**src/rtl/clk_sw_pkg.sv**
```systemverilog
// ============================================================================
// clk_sw_pkg: shared state encoding and counter sizing for clk_switch_ctrl
// Rev 1.0
// ============================================================================
`default_nettype none

package clk_sw_pkg;

  typedef enum logic [1:0] {
    IDLE     = 2'd0,
    WAIT_ACK = 2'd1,
    SETTLE   = 2'd2,
    DWELL    = 2'd3
  } sw_state_e;

  // One counter is shared by every timed state, so it must hold the largest count.
  function automatic int cnt_width(input int a, input int b, input int c);
    int m;
    m = a;
    if (b > m) m = b;
    if (c > m) m = c;
    return (m < 1) ? 1 : $clog2(m + 1);
  endfunction

endpackage

`default_nettype wire

```
**src/rtl/sync_2ff.sv**
```systemverilog
// ============================================================================
// sync_2ff: single-bit two-flop synchronizer, clears to 0 on reset
// Rev 1.0
// ============================================================================
`default_nettype none

module sync_2ff (
  input  logic clk,
  input  logic rst,
  input  logic d,
  output logic q
);

  logic meta;

  always_ff @(posedge clk) begin
    if (rst) begin
      meta <= 1'b0;
      q    <= 1'b0;
    end else begin
      meta <= d;
      q    <= meta;
    end
  end

endmodule

`default_nettype wire

```
**src/rtl/clk_switch_ctrl.sv**
```systemverilog
// ============================================================================
// clk_switch_ctrl: request sequencer for a glitch-free two-clock mux
// Rev 1.0
// ============================================================================
`default_nettype none

module clk_switch_ctrl
  import clk_sw_pkg::*;
#(
  parameter logic RESET_SEL      = 1'b0,
  parameter int   SETTLE_CYCLES  = 4,
  parameter int   MIN_DWELL      = 2,
  parameter int   TIMEOUT_CYCLES = 16
) (
  input  logic clk,
  input  logic rst,
  input  logic req_valid,
  input  logic req_sel,
  output logic req_ready,
  output logic mux_sel,
  input  logic mux_stat0,
  input  logic mux_stat1,
  output logic cur_sel,
  output logic sw_done,
  output logic sw_err
);

  localparam int CNT_W = cnt_width(SETTLE_CYCLES, MIN_DWELL, TIMEOUT_CYCLES);

  localparam logic [1:0] ST_IDLE     = IDLE;
  localparam logic [1:0] ST_WAIT_ACK = WAIT_ACK;
  localparam logic [1:0] ST_SETTLE   = SETTLE;
  localparam logic [1:0] ST_DWELL    = DWELL;

  localparam logic [CNT_W-1:0] SETTLE_LAST  = CNT_W'(SETTLE_CYCLES - 1);
  localparam logic [CNT_W-1:0] TIMEOUT_LAST = CNT_W'(TIMEOUT_CYCLES - 1);
  // MIN_DWELL of 0 or 1 both leave DWELL after a single cycle.
  localparam logic [CNT_W-1:0] DWELL_LAST   = (MIN_DWELL > 1) ? CNT_W'(MIN_DWELL - 1) : '0;
  localparam logic [CNT_W-1:0] CNT_ONE      = CNT_W'(1);

  logic [1:0]       state;
  logic [CNT_W-1:0] cnt;
  logic             target;
  logic             stat0_s;
  logic             stat1_s;
  logic             accept;
  logic             ack;

  sync_2ff u_sync0 (
    .clk (clk),
    .rst (rst),
    .d   (mux_stat0),
    .q   (stat0_s)
  );

  sync_2ff u_sync1 (
    .clk (clk),
    .rst (rst),
    .d   (mux_stat1),
    .q   (stat1_s)
  );

  assign req_ready = (state == ST_IDLE) && !rst;
  assign accept    = req_valid && req_ready;

  // Handover is confirmed only when the target branch runs and the other is fully off.
  assign ack = target ? (stat1_s && !stat0_s) : (stat0_s && !stat1_s);

  always_ff @(posedge clk) begin
    if (rst) begin
      state   <= ST_IDLE;
      cnt     <= '0;
      target  <= RESET_SEL;
      mux_sel <= RESET_SEL;
      cur_sel <= RESET_SEL;
      sw_done <= 1'b0;
      sw_err  <= 1'b0;
    end else begin
      sw_done <= 1'b0;
      sw_err  <= 1'b0;
      case (state)
        ST_IDLE: begin
          if (accept) begin
            if (req_sel == cur_sel) begin
              sw_done <= 1'b1;
            end else begin
              mux_sel <= req_sel;
              target  <= req_sel;
              cnt     <= '0;
              state   <= ST_WAIT_ACK;
            end
          end
        end

        ST_WAIT_ACK: begin
          if (ack) begin
            cnt   <= '0;
            state <= ST_SETTLE;
          end else if (cnt == TIMEOUT_LAST) begin
            sw_err  <= 1'b1;
            mux_sel <= cur_sel;
            cnt     <= '0;
            state   <= ST_DWELL;
          end else begin
            cnt <= cnt + CNT_ONE;
          end
        end

        ST_SETTLE: begin
          if (cnt == SETTLE_LAST) begin
            cur_sel <= target;
            sw_done <= 1'b1;
            cnt     <= '0;
            state   <= ST_DWELL;
          end else begin
            cnt <= cnt + CNT_ONE;
          end
        end

        ST_DWELL: begin
          if (cnt == DWELL_LAST) begin
            cnt   <= '0;
            state <= ST_IDLE;
          end else begin
            cnt <= cnt + CNT_ONE;
          end
        end

        default: begin
          cnt   <= '0;
          state <= ST_IDLE;
        end
      endcase
    end
  end

endmodule

`default_nettype wire

```
**config.mk**
```make
export PLATFORM = ihp-sg13g2
export DESIGN_NAME = clk_switch_ctrl
export DESIGN_NICKNAME = d
export VERILOG_FILES = /design/src/rtl/clk_sw_pkg.sv /design/src/rtl/sync_2ff.sv /design/src/rtl/clk_switch_ctrl.sv
export SDC_FILE = /design/constraint.sdc
export NUM_CORES = 1
export LEC_CHECK = 0
export BUFFER_PORTS_ARGS = -buffer_cell sg13g2_buf_1
export CORE_MARGIN = 25
export CORE_UTILIZATION = 35
export CTS_BUF_LIST = sg13g2_buf_16
export CTS_CLUSTER_SIZE = 8
export DETAILED_ROUTE_END_ITERATION = 16
export RECOVER_POWER = 25
export SETUP_SLACK_MARGIN = 0.5
export SLEW_MARGIN = 15
export SYNTH_ARGS = -nofsm -noshare
export SYNTH_HDL_FRONTEND = slang
export SYNTH_SLANG_ARGS = --single-unit
```
**constraint.sdc**
```tcl
create_clock -name clk -period 0.9 [get_ports clk]
set_input_delay 0.09 -clock clk [delete_from_list [all_inputs] [get_ports clk]]
set_output_delay 0.09 -clock clk [all_outputs]
set_load 0.1 [all_outputs]
```
==> results.json <==
{
  "synth_common_cells": "16 x dfrbpq_1, 15 x nor2b_1, 8 x nor2_1",
  "vdd_drop_max_mv": 7.45,
  "route.detailed.drc": 0,
  "synth_top_cell_by_area": "dfrbpq_1",
  "placed_cells": 137,
  "cts_tree": "done",
  "crit_required_ns": 0.91,
  "vias_per_cell": 5.31,
  "num_io_pins": 11,
  "path_class": "flip-flop to flip-flop",
  "cts_made_buffers": 5,
  "hold_ws_ns": 0.107,
  "core_um2": 4260,
  "yosysUniqueCellTypes": 28,
  "initial_core_util_pct": 37.1,
  "setup_tns_ns": -0.180,
  "grt_max_degree": 9,
  "rsz0062_at_grt": "yes",
  "p_per_area_nw_per_um2": 1030,
  "hold_class": "input port to flip-flop",
  "period_share_pct": 106,
  "grt_pass1_vias": 819,
  "clk_latency_ns": 0.13,
  "cap_violations": 0,
  "n_tap_cell": 0,
  "r2r_end": "mux_sel",
  "min_to": "u_sync0.meta",
  "synthToLayoutAreaGrowth_pct": 61.7,
  "fillerInstances": 211,
  "wl_metal2_um": 1900,
  "dr_wl_metal3_um": 1360,
  "setup_viol": 9,
  "synth-seq-cells": 16,
  "reg2reg_depth": 6,
  "setup_ws_ns": -0.0566,
  "finalWeightedCongestion": 0.491,
  "maxSlewHeadroom_pct": 92.6,
  "drtIter0Drc": 103,
  "die_h_um": 117,
  "crit_arrival_ns": 0.97,
  "netlist_area_um2": 1580,
  "end_kind": "flip-flop",
  "multi_input_area_um2": 827,
  "overflow": 0,
  "seq_area_frac_synth_pct": 49.7,
  "holdPathStages": 2,
  "port_buffers": 10,
  "antenna_found_initial": 0,
  "yosysMostFrequentCell": "dfrbpq_1",
  "reg2reg_slack_ns": -0.06,
  "grt_usage_pct": 3.43,
  "drive_gt1_share_pct": 37.5,
  "first_pass_iters": 4,
  "netlist_top_cells_area": "dfrbpq_1 50%, nor2b_1 8.6%, nor2_1 3.7%, a21oi_1 3.4%, o21ai_1 3.4%",
  "cts-root-buf": "buf_16",
  "r2r-start": "cur_sel",
  "dp_hpwl_um": 2220,
  "violations": "setup timing",
  "synth_top_cell_area_share_pct": 49.7,
  "drv_slew": 0,
  "hold_path_startpoint": "mux_stat0",
  "hold_violations": 0,
  "status": "complete, but fails checks",
  "syn-instance-count": 94,
  "yosysWarnings": 1,
  "clock_path_buffers": 2,
  "finalCriticalPeriod_ns": 0.957,
  "ys.flop_type": "dfrbpq_1",
  "diodes": 0,
  "final_cells": 160,
  "nets": 165,
  "grt_first_pass_wirelength_um": 5220,
  "die_area_um2": 13700,
  "drv_fanout": 0,
  "syn_avg_cell_area_um2": 16.8,
  "cts_hold_buf": 0,
  "cts.clk_slew.worst_paths_ns": 0.02,
  "wl_metal4_um": 228,
  "p_leak_nw": 132,
  "wirelength_um": 3490,
  "final_antenna_net_count": 0,
  "wl_per_cell_um": 21.8,
  "rows": 17,
  "crit_path_start_kind": "flip-flop",
  "num_vias": 849,
  "worstMarginPinSlew_ns": 0.186,
  "max_freq_mhz": 1050,
  "regArea_um2": 800,
  "cts.sinks": 16,
  "h-tree-depth": 2,
  "skew_ns": 0.00137,
  "fp.dieW_um": 117,
  "crit_fanout": 2
}
==> repair_timing <==
| action | CTS | global route |
|---|---|---|
| pin swaps | 5 | 10 |
| setup buffers | 5 | 10 |
| gates resized for setup | 29 | 17 |
| setup endpoints to repair | 21 | 21 |
==> power breakdown <==
group / switching [W] / internal [W]
Combinational: 0.000269 / 0.000234
Clock: 0.000259 / 0.000817
Sequential: 0.0000259 / 0.00103
==> critical path, stage by stage (launching register included) <==
cell and delay (ns):
dfrbpq_2 0.19, xor2_1 0.16, buf_1 0.11, buf_2 0.09, a22oi_1 0.09, nand2b_1 0.12
a21oi_2 0.07
==> how the worst max path moves through the flow <==
stage	startpoint	end	slack (ns)
6_report	cur_sel	mux_sel	-0.06
5_1_grt	cur_sel	cnt[1]	-0.13
4_1_cts	target	cnt[1]	-0.006
3_5_place_dp	cur_sel	cnt[1]	-0.07
3_3_place_gp	cnt[4]	cur_sel	-0.009
2_1_floorplan	cur_sel	cnt[2]	-0.19
==> state kept, by name (all words and copies together), names as in the netlist <==
register	flops
u_sync1.meta	1
state	2
mux_sel	1
u_sync0.q	1
u_sync1.q	1
sw_done	1
target	1
cnt	5
sw_err	1
u_sync0.meta	1
cur_sel	1
==> kinds of logic (layout without fill, tap and decap cells) <==
kind of cell / after synthesis / count (layout) / synth area share (%)
flops: 16 / 16 / 49.7
simple gates: 49 / 49 / 29.4
other cells: 1 / 16 / 0.460
mux: 2 / 2 / 2.41
xor+xnor: 1 / 1 / 0.920
buf+inv: 5 / 56 / 3.33
compound gates: 20 / 20 / 13.8
==> metrics by stage <==
| step | worst slack [ns] | util (%) | area [um2] | total power [W] |
|---|---|---|---|---|
| floorplan | -0.193 | - | 1750 | 0.00133 |
| global placement | -0.00858 | 45.3 | 1930 | 0.00142 |
| detailed placement | -0.0670 | 45.3 | 1930 | 0.00143 |
| CTS | -0.00622 | 56.9 | 2420 | 0.00258 |
| global route | -0.129 | 60.0 | 2550 | 0.00273 |
| finish | -0.0566 | 60.0 | 2550 | 0.00264 |
==> final cells by class <==
type | instances | share of cell area, %
sequential | 16 | 31.3
clock inverter | 3 | 0.640
inverter | 1 | 0.213
tie | 16 | 4.55
timing repair buffer | 47 | 22.0
clock buffer | 5 | 8.88
multi-input combinational | 72 | 32.4
==> metal layers <==
metal   up-vias  track usage (%)  share of wire (%)
Metal1      452                -                  -
Metal2      365             9.17                 54
Metal3       32             4.90                 39
Metal4        0            0.169                6.5
Metal5        -                0                  0
==> cell usage in the layout, fill, tap and decap left out, types with 3 or more instances in the layout <==
cell type	synthesis	final
or2_1	3	3
buf_16	0	9
buf_2	1	10
dfrbpq_2	0	9
tiehi	1	16
nor3_2	3	5
o21ai_1	6	6
nor2b_2	0	7
nor2b_1	15	8
buf_8	1	3
nor2_2	0	6
nand2_1	7	6
a21oi_1	6	3
a21oi_2	3	6
buf_1	2	30
dfrbpq_1	16	7
inv_1	1	4
No activity file was read; power rests on OpenSTA's default activity.
